$ cat config.mk
export PLATFORM = ihp-sg13g2
export DESIGN_NAME = bsg_cache_dma_arb
export DESIGN_NICKNAME = d
export VERILOG_FILES = /design/src/rtl/bsg_cache_dma_arb.sv
export SDC_FILE = /design/constraint.sdc
export NUM_CORES = 1
export LEC_CHECK = 0
export BUFFER_PORTS_ARGS = -buffer_cell sg13g2_buf_2
export CAP_MARGIN = 40
export CORE_MARGIN = 25
export CORE_UTILIZATION = 35
export DETAILED_ROUTE_END_ITERATION = 12
export GPL_TIMING_DRIVEN = 0
export PLACE_DENSITY = 0.82
export SLEW_MARGIN = 5
export SYNTH_ARGS = -nofsm -noshare
export SYNTH_HDL_FRONTEND = slang
export SYNTH_SLANG_ARGS = --single-unit
$ cat constraint.sdc
create_clock -name clk_i -period 2.5 [get_ports clk_i]
set_clock_uncertainty 0.1 [all_clocks]
set_input_delay 0.5 -clock clk_i [delete_from_list [all_inputs] [get_ports clk_i]]
set_output_delay 0.5 -clock clk_i [all_outputs]
set_load 0.005 [all_outputs]
$ cat src/rtl/bsg_cache_dma_arb.sv
// Shares one memory-side DMA channel among num_cache_p cache DMA engines.
// Define BSG_CACHE_DMA_ARB_FIXED_PRIO_EN for lowest-index-wins arbitration instead of round-robin.

module bsg_cache_dma_arb_id_fifo #(
  parameter int els_p   = 4,
  parameter int width_p = 1
) (
  input  logic               clk_i,
  input  logic               reset_i,
  input  logic               push_i,
  input  logic [width_p-1:0] data_i,
  input  logic               pop_i,
  output logic [width_p-1:0] data_o,
  output logic               empty_o,
  output logic               full_o
);
  localparam int ptr_w = (els_p > 1) ? $clog2(els_p) : 1;
  localparam int cnt_w = $clog2(els_p + 1);

  logic [els_p-1:0][width_p-1:0] mem_r;
  logic [ptr_w-1:0]              rd_ptr_r, wr_ptr_r;
  logic [cnt_w-1:0]              cnt_r;

  always_ff @(posedge clk_i) begin
    if (reset_i) begin
      rd_ptr_r <= '0;
      wr_ptr_r <= '0;
      cnt_r    <= '0;
    end else begin
      if (push_i) begin
        mem_r[wr_ptr_r] <= data_i;
        wr_ptr_r <= (wr_ptr_r == ptr_w'(els_p-1)) ? '0 : wr_ptr_r + ptr_w'(1);
      end
      if (pop_i)
        rd_ptr_r <= (rd_ptr_r == ptr_w'(els_p-1)) ? '0 : rd_ptr_r + ptr_w'(1);
      if (push_i & ~pop_i)
        cnt_r <= cnt_r + cnt_w'(1);
      else if (~push_i & pop_i)
        cnt_r <= cnt_r - cnt_w'(1);
    end
  end

  assign data_o  = mem_r[rd_ptr_r];
  assign empty_o = (cnt_r == '0);
  assign full_o  = (cnt_r == cnt_w'(els_p));
endmodule

module bsg_cache_dma_arb #(
  parameter int num_cache_p           = 4,
  parameter int addr_width_p          = 32,
  parameter int data_width_p          = 32,
  parameter int block_size_in_words_p = 8,
  parameter int burst_len_p           = 1,
  parameter int id_fifo_els_p         = 4,
  parameter int pkt_width_lp          = 1 + addr_width_p + block_size_in_words_p
) (
  input  logic                                 clk_i,
  input  logic                                 reset_i,
  input  logic [num_cache_p*pkt_width_lp-1:0]  dma_pkt_i,
  input  logic [num_cache_p-1:0]               dma_pkt_v_i,
  output logic [num_cache_p-1:0]               dma_pkt_yumi_o,
  output logic [num_cache_p*data_width_p-1:0]  dma_data_o,
  output logic [num_cache_p-1:0]               dma_data_v_o,
  input  logic [num_cache_p-1:0]               dma_data_ready_i,
  input  logic [num_cache_p*data_width_p-1:0]  dma_data_i,
  input  logic [num_cache_p-1:0]               dma_data_v_i,
  output logic [num_cache_p-1:0]               dma_data_yumi_o,
  output logic [pkt_width_lp-1:0]              mem_pkt_o,
  output logic                                 mem_pkt_v_o,
  input  logic                                 mem_pkt_yumi_i,
  input  logic [data_width_p-1:0]              mem_data_i,
  input  logic                                 mem_data_v_i,
  output logic                                 mem_data_ready_o,
  output logic [data_width_p-1:0]              mem_data_o,
  output logic                                 mem_data_v_o,
  input  logic                                 mem_data_yumi_i
);
  localparam int id_w  = $clog2(num_cache_p);
  localparam int cnt_w = (burst_len_p > 1) ? $clog2(burst_len_p) : 1;

  typedef struct packed {
    logic                             write_not_read;
    logic [addr_width_p-1:0]          addr;
    logic [block_size_in_words_p-1:0] mask;
  } dma_pkt_s;

  dma_pkt_s [num_cache_p-1:0]                   pkts;
  logic     [num_cache_p-1:0][data_width_p-1:0] evict_data;
  assign pkts       = dma_pkt_i;
  assign evict_data = dma_data_i;

  logic                   rd_full, wr_full, rd_empty, wr_empty;
  logic                   rd_push, wr_push, rd_pop, wr_pop;
  logic [id_w-1:0]        head_r, head_w, win, lock_id_r;
  logic                   lock_r, arb_v, pkt_accept;
  logic [num_cache_p-1:0] elig;
  int                     idx;

  // Fullness comes from registered occupancy, so a same-cycle pop never frees a slot.
  for (genvar i = 0; i < num_cache_p; i++) begin : g_lane
    assign elig[i] = dma_pkt_v_i[i] & (pkts[i].write_not_read ? ~wr_full : ~rd_full);
  end

`ifndef BSG_CACHE_DMA_ARB_FIXED_PRIO_EN
  logic [id_w-1:0] rr_ptr_r;
`endif

  always_comb begin
    win   = '0;
    arb_v = |elig;
    idx   = 0;
`ifdef BSG_CACHE_DMA_ARB_FIXED_PRIO_EN
    for (int i = num_cache_p-1; i >= 0; i--)
      if (elig[i]) win = id_w'(i);
`else
    for (int k = num_cache_p-1; k >= 0; k--) begin
      idx = int'(rr_ptr_r) + k;
      if (idx >= num_cache_p) idx = idx - num_cache_p;
      if (elig[idx]) win = id_w'(idx);
    end
`endif
    if (lock_r) begin
      win   = lock_id_r;
      arb_v = elig[lock_id_r];
    end
  end

  assign mem_pkt_v_o = arb_v & ~reset_i;
  assign mem_pkt_o   = pkts[win];
  assign pkt_accept  = mem_pkt_v_o & mem_pkt_yumi_i;
  assign rd_push     = pkt_accept & ~pkts[win].write_not_read;
  assign wr_push     = pkt_accept &  pkts[win].write_not_read;

  always_comb begin
    dma_pkt_yumi_o = '0;
    if (pkt_accept) dma_pkt_yumi_o[win] = 1'b1;
  end

  always_ff @(posedge clk_i) begin
    if (reset_i) begin
      lock_r    <= 1'b0;
      lock_id_r <= '0;
    end else if (pkt_accept) begin
      lock_r    <= 1'b0;
    end else if (mem_pkt_v_o) begin
      lock_r    <= 1'b1;
      lock_id_r <= win;
    end
  end

`ifndef BSG_CACHE_DMA_ARB_FIXED_PRIO_EN
  always_ff @(posedge clk_i) begin
    if (reset_i)
      rr_ptr_r <= '0;
    else if (pkt_accept)
      rr_ptr_r <= (win == id_w'(num_cache_p-1)) ? '0 : win + id_w'(1);
  end
`endif

  bsg_cache_dma_arb_id_fifo #(.els_p(id_fifo_els_p), .width_p(id_w)) rd_fifo (
    .clk_i, .reset_i, .push_i(rd_push), .data_i(win), .pop_i(rd_pop),
    .data_o(head_r), .empty_o(rd_empty), .full_o(rd_full)
  );

  bsg_cache_dma_arb_id_fifo #(.els_p(id_fifo_els_p), .width_p(id_w)) wr_fifo (
    .clk_i, .reset_i, .push_i(wr_push), .data_i(win), .pop_i(wr_pop),
    .data_o(head_w), .empty_o(wr_empty), .full_o(wr_full)
  );

  // Fill path: memory beat is broadcast, only the read-FIFO head sees valid.
  logic [cnt_w-1:0] fill_cnt_r, evict_cnt_r;
  logic             fill_beat, fill_last, evict_beat, evict_last;

  assign dma_data_o       = {num_cache_p{mem_data_i}};
  assign mem_data_ready_o = ~rd_empty & dma_data_ready_i[head_r];
  assign fill_beat        = mem_data_v_i & mem_data_ready_o;
  assign fill_last        = (fill_cnt_r == cnt_w'(burst_len_p-1));
  assign rd_pop           = fill_beat & fill_last;

  always_comb begin
    dma_data_v_o         = '0;
    dma_data_v_o[head_r] = mem_data_v_i & ~rd_empty;
  end

  assign mem_data_v_o = ~wr_empty & dma_data_v_i[head_w];
  assign mem_data_o   = evict_data[head_w];
  assign evict_beat   = mem_data_v_o & mem_data_yumi_i;
  assign evict_last   = (evict_cnt_r == cnt_w'(burst_len_p-1));
  assign wr_pop       = evict_beat & evict_last;

  always_comb begin
    dma_data_yumi_o         = '0;
    dma_data_yumi_o[head_w] = evict_beat;
  end

  always_ff @(posedge clk_i) begin
    if (reset_i) begin
      fill_cnt_r  <= '0;
      evict_cnt_r <= '0;
    end else begin
      if (fill_beat)  fill_cnt_r  <= fill_last  ? '0 : fill_cnt_r  + cnt_w'(1);
      if (evict_beat) evict_cnt_r <= evict_last ? '0 : evict_cnt_r + cnt_w'(1);
    end
  end
endmodule

---- Yosys cells after proc, flatten, opt, wreduce, memory -nomap -nowiden ----
Cells that the tools add are included.
W data, S select, Z words.
cells by class
  bitwise logic cells ..................... 34
  equal/unequal tests ..................... 7
  $add $sub $neg .......................... 18
  reduce and logical (&&, ||, !) cells .... 14
  magnitude comparators ................... 21
  muxes and demuxes ....................... 64
operators by type and width
  operator               number
  $mux W32               5
  $lt A32 B4 Y1 const B  4
  $bmux W41 S2           1
  $bmux W32 S2           1
  $mux W41               1
  $mux W2                14
  $lt A2 B3 Y1 const B   8
  $mux W1                21
  $and A1 B1 Y1          19
  $bwmux W8              2
  $bmux W1 S2            7
  $not A1 Y1             13
  $mux W3                4
  $sub A3 B3 Y4 const B  3
  $add A2 B1 Y2 const B  5
  $eq A2 B2 Y1 const B   5
  $ge A2 B1 Y1 const B   5
  $ge A3 B3 Y1 const B   3
  $and A4 B4 Y4          2
  $bmux W2 S2            2
  $demux W2 S2           2
  $add A2 B2 Y3 const B  2
  $add A3 B1 Y3 const B  2
  $demux W1 S2           3
  other kinds (13)       24
word-level totals
  input port bits ......................... 341
  word-level logic and storage cells ...... 177
  output and inout port bits .............. 216
  register bits after elaboration ......... 37

---- Longest topological paths before layout ----
Gate-level depths: netlist (run 1).
  word-level depth ........................ 20
  gate-level depth with buffers ........... 13
  depth with buffers taken out ............ 11

---- By module ----
From an unflattened synthesis (run 1), not the netlist that was laid out.
second synthesis, totals
  cells, all modules ...................... 445
  area, all modules ....................... 7921.5 um^2
by module, submodules not included
  module                     cells each  sequential area each (um^2)  area each (um^2)  times used
  bsg_cache_dma_arb          321         244.9                        5225.4            1
  bsg_cache_dma_arb_id_fifo  62          734.8                        1348.1            2

---- Least setup slack after synthesis (run 1) ----
No wires, ideal clock.
  kind .................................... input to output
  start point ............................. in dma_pkt_i[163]
  end point ............................... out mem_pkt_o[10]
  required time ........................... 1900 ps
  path slack .............................. 16 ps
  stages on the path ...................... 10
  path buffers ............................ 3
  arrival ................................. 1884 ps
  path through ............................ and2_1 -> a221oi_1 -> buf_8 -> nor2b_1 -> a221oi_1 -> nor2_1 -> a21oi_1 -> buf_8 -> buf_2 -> mux4_1
on the way
  cells in the longest elaborated chain, start to end .. 12
  elaborated cells between the ends (all ways) .. 21
  classes of those cells .................. mux: 20; bitwise: 1
RTL lines
  item                                        RTL line  RTL
  from (decl)                                 59        input logic [num_cache_p*pkt_width_lp-1:0] dma_pkt_i,
  $mux W1 *                                   101       assign elig[i] = dma_pkt_v_i[i] & (pkts[i].write_not_read ? ~wr_full : ~rd_full);
  $and A1 B1 Y1 *                             101
  $bmux W1 S2                                 119       if (elig[idx]) win = id_w'(idx);
  $mux W1 (implied by the code) (2 in a row)  119
  $mux W2 (3 in a row)                        119
  $mux W2 *                                   119
  $mux W2 *                                   122       if (lock_r) begin
  $bmux W41 S2 *                              129       assign mem_pkt_o = pkts[win];
  $mux W41 (implied by the code) *            129
  to (decl)                                   68        output logic [pkt_width_lp-1:0] mem_pkt_o,
Mark *: on every way between the ends. The rest lies on a longest branch, timed or not. The select of a mux whose other input is x is not followed.

---- Worst setup path after layout (run 1) ----
  start point ............................. in dma_pkt_i[163]
  end point ............................... out mem_pkt_o[28]
Same word-level chain as after synthesis.

==> metrics.cfg, run 1 <==
[synthesis]
yosys_register_bits = 35
synth_cell_type_count = 32
syn_avg_cell_area_sq_um = 17.15
ys.warnings.count = 1
synth_ff_type = dfrbpq_1
yosysSeqAreaShare = 0.2140
synth_top_area_frac = 0.3758
synthCells = 467
ys_top_cells_by_area = mux4_1 (38%), dfrbpq_1 (21%), buf_1 (13%), mux2_1 (4.3%), buf_8 (2.4%)
synth_area_leader_cell = mux4_1
synthesis.area_sq_um = 8011

[floorplan]
fp.coreArea_sq_um = 22220
fp.dieW_um = 201.3
start_util = 0.3605
nWellTaps = 0
io_pins = 557
num_rows = 39
die_y_um = 201.3
die-area_sq_um = 40520

[clocking]
clkLatencyLatePin_ps = 170
htree_levels = 3
hold_buffers = 0
clock-sinks = 35
cts_root_buf = buf_8
cts.path.max_buffers = 2
cts_tree = done
cts_made_buffers = 9
clk_pin_slew_ps = 30

[sta]
layout_min_cycle_time_ps = 2714
drv_fanout = 0
tightest_slew_ps = 343.6
setup_viol = 52
maxSlewViolCount = 0
hold_viol_final = 0
fmax_ghz = 0.3685
whs_ps = 218.2
rsz0062_at_grt = yes
finalSetupTns_ps = -7526
relSlewSlack = 0.8630
post-route-period-util = 1.086
setup_slack_ps = -214.0

[cells_and_area]
fin_area_sq_um = 14840
layoutNonFillerInstCount = 1119
final_common_cell = buf_2
layout_common_cells = buf_2 (529), buf_1 (187), mux4_1 (79), tiehi (35), dfrbpq_1 (34)
drive_gt1_frac = 0.5460
nFillCells = 1067
fin_nets = 1457
synthToLayoutAreaGrowth_pct = 85.30
antenna_cells = 0

[place]
port_buffers = 523
gp_congestion = 0.7764
placed_cell_area_sq_um = 13180
hpwl_um = 39700
dp.cells = 1048

[power]
irDropWorstVdd_uv = 3969
power_density_nw_per_um2 = 352.4
p_leak_nw = 616.1

[worst_setup_path]
arrival_ps = 2110
critPathMaxFanout = 8
end_kind = output port
crit_required_ps = 1900
path_class = in2out
startpoint_type = primary input

[grt]
grt_max_degree = 9
overflow = 0
grt_usage = 0.1424
grt_pass1_wl_um = 59520
grt_pass1_vias = 6131
antenna_found_initial = 0

[route]
drtIter0Drc = 379
drc_errors = 0
dr_wl_metal3_um = 22250
ant_nets = 0
viasPerCell = 5.259
dr_total_vias = 5885
wirelength_um = 45630
firstDrtPassIters = 4
route.metal4.wl_um = 1561
highest_layer = Metal5
metal2Wirelength_um = 21820
avgRoutedWirePerCell_um = 40.78

[worst_hold_path]
hold_class = reg2reg

[flow_run]
drv_cap = 0

[status]
violations = negative setup slack
status = finished with violations

## worst max-delay path, stage by stage
cell	delay (ps)
buf_16	60
and2_1	70
a221oi_1	190
buf_8	130
buf_8	70
nor2_2	40
a221oi_1	110
buf_2	130
nand3b_1	140
nand2_2	80
buf_8	100
buf_16	80
buf_16	70
mux4_1	250
buf_2	100
## repair_timing
item / 4_1_cts / 5_1_grt
setup buffers: 78 / 19
gates resized for setup: 76 / 42
pin swaps: 20 / 15
setup endpoints to repair: 75 / 92
## where the power goes
part	internal (W)	total, W	switching [W]
combinational	0.00236	0.00376	0.00140
clock	0.000270	0.000437	0.000166
sequential	0.000956	0.00103	0.0000784
total	0.00358	0.00523	0.00165
## through the flow
stage                       util  power (W)  setup slack, ps
final                     0.6681   0.005231           -214.0
after global routing      0.6681   0.005463           -314.5
after CTS                 0.6574   0.005073           -102.0
after detailed placement  0.5930   0.004164            -1026
after global placement    0.5852   0.004040           -454.0
after floorplan                -   0.002996            16.29
## worst paths after layout
path,from,to,slack (ps),depth (start not counted)
worst max-delay path,dma_pkt_i[163],mem_pkt_o[28],-210,15
worst min-delay path,rd_fifo.mem_r[5]$_DFFE_PP_,rd_fifo.mem_r[5]$_DFFE_PP_,220,1
worst max register to register,rd_fifo.cnt_r[1]$_SDFFE_PP0P_,rd_fifo.cnt_r[1]$_SDFFE_PP0P_,30,16
worst min register to register,rd_fifo.mem_r[5]$_DFFE_PP_,rd_fifo.mem_r[5]$_DFFE_PP_,220,1
## synth_stat cells (10+ instances only)
| cell | count |
|---|---|
| dfrbpq_1 | 35 |
| nor3_1 | 10 |
| mux2_1 | 19 |
| and2_1 | 10 |
| nor2b_1 | 16 |
| mux4_1 | 79 |
| nor2_1 | 26 |
| inv_1 | 20 |
| buf_1 | 144 |
| nand2_1 | 22 |
## layout make-up
| class | count | area [sq um] | area share |
|---|---|---|---|
| Buffer | 159 | 1504 | 0.1013 |
| Clock buffer | 9 | 212.3 | 0.01430 |
| Sequential cell | 35 | 1716 | 0.1156 |
| Clock inverter | 5 | 27.22 | 0.001834 |
| Multi-Input combinational cell | 251 | 4924 | 0.3317 |
| Timing Repair Buffer | 605 | 6095 | 0.4106 |
| Inverter | 20 | 110.7 | 0.007456 |
| Tie cell | 35 | 254.0 | 0.01711 |
## per-layer routing
layer   up-vias  track usage
Metal5        -            0
Metal4        2     0.003095
Metal3      212       0.2419
Metal2     2721       0.3343
Metal1     2950            -
## state kept, by name (all words and copies together) (netlist names)
signal	cells
rd_fifo.mem_r	8
lock_r	1
rd_fifo.wr_ptr_r	2
lock_id_r	2
wr_fifo.wr_ptr_r	2
rd_fifo.cnt_r	3
rr_ptr_r	2
wr_fifo.mem_r	8
wr_fifo.cnt_r	3
wr_fifo.rd_ptr_r	2
rd_fifo.rd_ptr_r	2
## cell families after synthesis
group                  synth area share
buffers and inverters            0.1794
AND/OR/NAND/NOR                  0.1173
multiplexers                     0.4238
flip-flops                       0.2140
AO/OA/AOI/OAI                   0.04642
XOR/XNOR                        0.01812
other                         0.0009060
No activity file was read; power rests on OpenSTA's default activity.
==> inputs of run 2 (changes only) <==
Settings changed: CELL_PAD_IN_SITES_DETAIL_PLACEMENT set to 1, CELL_PAD_IN_SITES_GLOBAL_PLACEMENT set to 2, CORE_UTILIZATION 35 to 18.
==> metrics.cfg, run 2 (synthesized netlist as in run 1, its figures left out) <==
[cells_and_area]
utilization = 0.3426
final_common_cell = buf_2
antenna_cells = 0
drive_gt1_frac = 0.5512
reg_top3 = rd_fifo.mem_r (8), wr_fifo.mem_r (8)
synthToLayoutAreaGrowth_pct = 86.93
layout_common_cells = buf_2 (526), buf_1 (180), mux4_1 (79), tiehi (35), buf_8 (33)
fin_area_sq_um = 14970
fin_nets = 1452

[grt]
grt_max_degree = 9
grt_usage = 0.08344
grt_pass1_vias = 6164
antenna_found_initial = 0
grt_pass1_wl_um = 60020
overflow = 0

[place]
hpwl_um = 40990
gp_congestion = 0.7171
placed_cell_area_sq_um = 13180
port_buffers = 523

[worst_setup_path]
crit_chain = buf_16 > and2_1 > a221oi_1 > buf_8 > nor2b_2 > a221oi_1 > nor2_1 > a21oi_2 > buf_8 > buf_16 > buf_16 > mux4_1 > buf_2
r2r-end = rd_fifo.cnt_r[1]$_SDFFE_PP0P_
startpoint_type = primary input
rr_worst_depth = 16
critPathMaxFanout = 8
end_kind = output port
timing.rr.start = rd_fifo.cnt_r[2]$_SDFFE_PP0P_
worst-path-buf-inv = 6
path_class = in2out
cp_slowest_stage_delay_ps = 220
crit_family = buffers and inverters
cp_slowest_cell = mux4_1
crit_required_ps = 1900
arrival_ps = 2030
cp_common_cell = buf_16
reg2reg_setup_slack_ps = 160

[floorplan]
die_y_um = 261.0
num_rows = 55
die-area_sq_um = 68100
io_pins = 557
fp.coreArea_sq_um = 43710
nWellTaps = 0
start_util = 0.1833
fp.dieW_um = 261.0

[clocking]
hold_buffers = 0
cts_root_buf = buf_8
htree_levels = 3
clkLatencyLatePin_ps = 170
clock-sinks = 35
cts.path.max_buffers = 2
cts_tree = done
clk_pin_slew_ps = 30
cts_made_buffers = 9

[power]
irDropWorstVdd_uv = 8199
p_leak_nw = 1813
power_density_nw_per_um2 = 356.4

[route]
dr_total_vias = 5484
avgRoutedWirePerCell_um = 40.53
wirelength_um = 45150
ant_nets = 0
drc_errors = 0
viasPerCell = 4.923
firstDrtPassIters = 4
drtIter0Drc = 262

[sta]
setup_viol = 44
relSlewSlack = 0.8729
setup_slack_ps = -132.4
post-route-period-util = 1.053
fmax_ghz = 0.3799
rsz0062_at_grt = yes
finalSetupTns_ps = -3955
drv_fanout = 0
hold_viol_final = 0
tightest_slew_ps = 318.6
whs_ps = 217.8
layout_min_cycle_time_ps = 2632
maxSlewViolCount = 0

[worst_hold_path]
hold_class = reg2reg
min_to = rd_fifo.mem_r[1]$_DFFE_PP_
whs_path_depth = 1
holdCritStartpoint = rd_fifo.mem_r[1]$_DFFE_PP_

[status]
status = finished with violations
violations = negative setup slack

[flow_run]
drv_cap = 0

==> run 2: cell count changes in the layout (fill, tap and decap cells not counted), moves of 2 or more <==
cell      delta
buf_2        -3
buf_16       +4
nor4_2       -2
dfrbpq_1     -2
dfrbpq_2     +2
buf_1        -7
nor4_1       +2
nand2_2      +2
buf_4        -2
buf_8        +3
nand2_1      -2
==> run 2: how the worst max path moves through the flow <==
stage | from | to | slack [ps] | depth (start not counted)
after floorplan | dma_pkt_i[163] | mem_pkt_o[10] | 20 | 10
after global placement | dma_pkt_i[122] | mem_pkt_o[35] | -560 | 11
after detailed placement | dma_pkt_i[122] | mem_pkt_o[35] | -1080 | 13
after CTS | dma_pkt_i[163] | mem_pkt_o[35] | -120 | 13
after global routing | dma_pkt_i[163] | mem_pkt_o[9] | -220 | 13
final | dma_pkt_i[163] | mem_pkt_o[9] | -130 | 13
==> run 2: report_power, final <==
group	total [W]	internal, W	switching [W]
Clock	0.000434	0.000270	0.000163
Combinational	0.00387	0.00248	0.00139
Sequential	0.00103	0.000958	0.0000761
Total	0.00534	0.00371	0.00163
==> run 2: layer usage <==
| metal | wire (um) | up-vias | track usage |
|---|---|---|---|
| Metal5 | 0 | - | 0 |
| Metal1 | - | 2938 | - |
| Metal4 | 264 | 0 | 0.0004411 |
| Metal2 | 20200 | 2484 | 0.1724 |
| Metal3 | 24690 | 62 | 0.1610 |
==> run 2: cell type report <==
cell class / count / area (sq um)
fillers: 3238 / 28730
repair buffers: 602 / 6260
multi-input cells: 251 / 4906
flip-flops and latches: 35 / 1720
plain buffers: 157 / 1484
tie cells: 35 / 254.0
clock buffers: 9 / 212.3
inverters: 20 / 110.7
clock inverters: 5 / 27.22
==> run 2: per-stage QoR <==
step                      power [W]  setup WS [ps]  instances
final                      0.005336         -132.4       1114
after global placement     0.004105         -563.1       1024
after floorplan            0.002996          16.29        501
after global routing       0.005602         -219.4       1114
after CTS                  0.005249         -124.6       1107
after detailed placement   0.004204          -1084       1048
==> run 2: repair_timing <==
item,CTS,global route
setup endpoints to repair,84,84
resized for setup,106,25
setup buffers,54,18
cloned,0,0
pin swaps,21,15
==> inputs of run 3 (changes only) <==
Settings changed: CAP_MARGIN 40 to 5, SYNTH_HIERARCHICAL set to 1.
==> metrics.cfg, run 3 <==
[route]
ant_nets = 0
metal2Wirelength_um = 19290
firstDrtPassIters = 4
drtIter0Drc = 263
route.metal4.wl_um = 641
drc_errors = 0
dr_total_vias = 5331
dr_wl_metal3_um = 23920
viasPerCell = 5.039
avgRoutedWirePerCell_um = 41.44
wirelength_um = 43850

[synthesis]
synthCells = 445
synthesis.area_sq_um = 7922
yosys_register_bits = 35
synth_area_leader_cell = mux4_1
synth_ff_type = dfrbpq_1
synthMostInstantiatedCell = buf_1
synth_top_area_frac = 0.3800
synth_cell_type_count = 32
netlist_top_cells_count = buf_1 (137), mux4_1 (79), dfrbpq_1 (35)
syn_avg_cell_area_sq_um = 17.80
ys.warnings.count = 5
yosysSeqAreaShare = 0.2164
ys_top_cells_by_area = mux4_1 (38%), dfrbpq_1 (22%), buf_1 (13%), mux2_1 (6.6%), nor2_1 (2.6%)

[flow_run]
drv_cap = 0

[worst_setup_path]
path_class = reg2out
crit_chain = nor2_2 > and2_2 > nand2b_1 > nand3_1 > buf_4 > o21ai_1 > and3_1 > nor4_2 > buf_2 > buf_16 > inv_16 > buf_16 > buf_16 > mux4_1 > buf_2
cp_slowest_stage_delay_ps = 260
arrival_ps = 1910
cp_common_cell = buf_16
cp_slowest_cell = mux4_1
critPathMaxFanout = 5
startpoint_type = flip-flop
crit_required_ps = 1900
rr_worst_depth = 16
end_kind = output port

[grt]
grt_usage = 0.08211
antenna_found_initial = 0
grt_pass1_vias = 6032
grt_max_degree = 9
grt_pass1_wl_um = 58700
overflow = 0

[power]
switching_share = 0.3113
p_sw_w = 0.001535
p_int_w = 0.003394
p_comb_frac = 0.714
power_density_nw_per_um2 = 349.6
p_clk_frac = 0.087
share_seq_of_total_power = 0.199
p_total_w = 0.004931
p_leak_nw = 1843
irDropWorstVdd_uv = 4717

[worst_hold_path]
hold_class = reg2reg
whs_path_depth = 1

[clocking]
clock-sinks = 35
hold_buffers = 0
cts_root_buf = buf_8
htree_levels = 3
clk_pin_slew_ps = 30
cts_made_buffers = 9
cts.path.max_buffers = 2
clkLatencyLatePin_ps = 170
cts_tree = done

[status]
violations = negative setup slack
status = finished with violations

[place]
gp_congestion = 0.6681
dp_slack_ps = -887.8
hpwl_um = 40140
placed_cell_area_sq_um = 13070
port_buffers = 524
dp.cells = 1024

[cells_and_area]
layoutNonFillerInstCount = 1058
multi_input_area_sq_um = 4951
utilization = 0.3242
reg_top3 = rd_fifo/mem_r (8), wr_fifo/mem_r (8)
drive_gt1_frac = 0.5681
final_common_cell = buf_2
ff_latch_area_sq_um = 1724
antenna_cells = 0
layout_common_cells = buf_2 (536), buf_1 (157), mux4_1 (79), tiehi (35), dfrbpq_1 (30)
synthToLayoutAreaGrowth_pct = 78.06
nFillCells = 3253
fin_nets = 1396
fin_area_sq_um = 14110

[sta]
setup_slack_ps = -7.794
setup_viol = 1
hold_viol_final = 0
rsz0062_at_grt = yes
maxSlewViolCount = 0
fmax_ghz = 0.3988
tightest_slew_ps = 301.1
post-route-period-util = 1.003
relSlewSlack = 0.8799
drv_fanout = 0
layout_min_cycle_time_ps = 2508

[floorplan]
fp.dieW_um = 259.8
fp.coreArea_sq_um = 43510
die_y_um = 259.8
io_pins = 557
die-area_sq_um = 67490
nWellTaps = 0
start_util = 0.1821
num_rows = 55

[run 3: path summary, 6_finish.rpt]
path                                               startpoint                    endpoint  slack (ps)
worst min register to register     wr_fifo/mem_r[2]$_DFFE_PP_  wr_fifo/mem_r[2]$_DFFE_PP_         220
worst max register to register  rd_fifo/cnt_r[1]$_SDFFE_PP0P_  wr_fifo/mem_r[5]$_DFFE_PP_         130
worst max-delay path            rd_fifo/cnt_r[1]$_SDFFE_PP0P_                mem_pkt_o[9]          -8
worst min-delay path               wr_fifo/mem_r[2]$_DFFE_PP_  wr_fifo/mem_r[2]$_DFFE_PP_         220
[run 3: cell type report]
cell class,instances,area share
tie cells,35,0.01801
multi-input cells,244,0.3510
clock inverters,5,0.001930
clock buffers,9,0.01505
flip-flops and latches,35,0.1222
inverters,9,0.005660
repair buffers,570,0.3952
plain buffers,151,0.09094
[run 3: layer usage]
metal,global-route usage,part of all wire,vias up
Metal1,-,-,2810
Metal3,0.1590,0.55,82
Metal4,0,0.015,0
Metal5,0,0,-
Metal2,0.1694,0.44,2439
[run 3: power groups by stage]
stage	clock [W]	combinational [W]	sequential, W
after floorplan	0	0.00195	0.000962
after global placement	0	0.00307	0.000984
after detailed placement	0	0.00318	0.000986
after CTS	0.000441	0.00344	0.000983
after global routing	0.000463	0.00374	0.000994
final	0.000429	0.00352	0.000981
[run 3: through the flow]
stage,hold slack [ps],TNS (ps)
2_1_floorplan,198.6,0
5_1_grt,222.1,-2237
4_1_cts,219.0,-356.2
3_3_place_gp,208.1,-1580
6_report,216.2,-7.794
3_5_place_dp,211.9,-37260
[run 3: critical path, delay by kind of cell (launching register included)]
family / cells / cell delay [ps]
muxes: 1 / 260
AOI/OAI and AO/OA: 1 / 60
buffers and inverters: 7 / 620
and+or+nand+nor: 6 / 600
DFF: 1 / 200
[run 3: kinds of logic after synthesis]
family / synth area share
buf+inv: 0.1663
other cells: 0.002749
flops: 0.2164
compound gates: 0.01922
simple gates: 0.1251
mux: 0.4464
xor+xnor: 0.02382
[run 3: timing repair]
item / CTS / global route
gates cloned: 0 / 0
gates resized for setup: 59 / 22
pin swaps: 7 / 8
setup buffers: 16 / 9
setup endpoints to repair: 96 / 52
hold endpoints to repair: 0 / 0
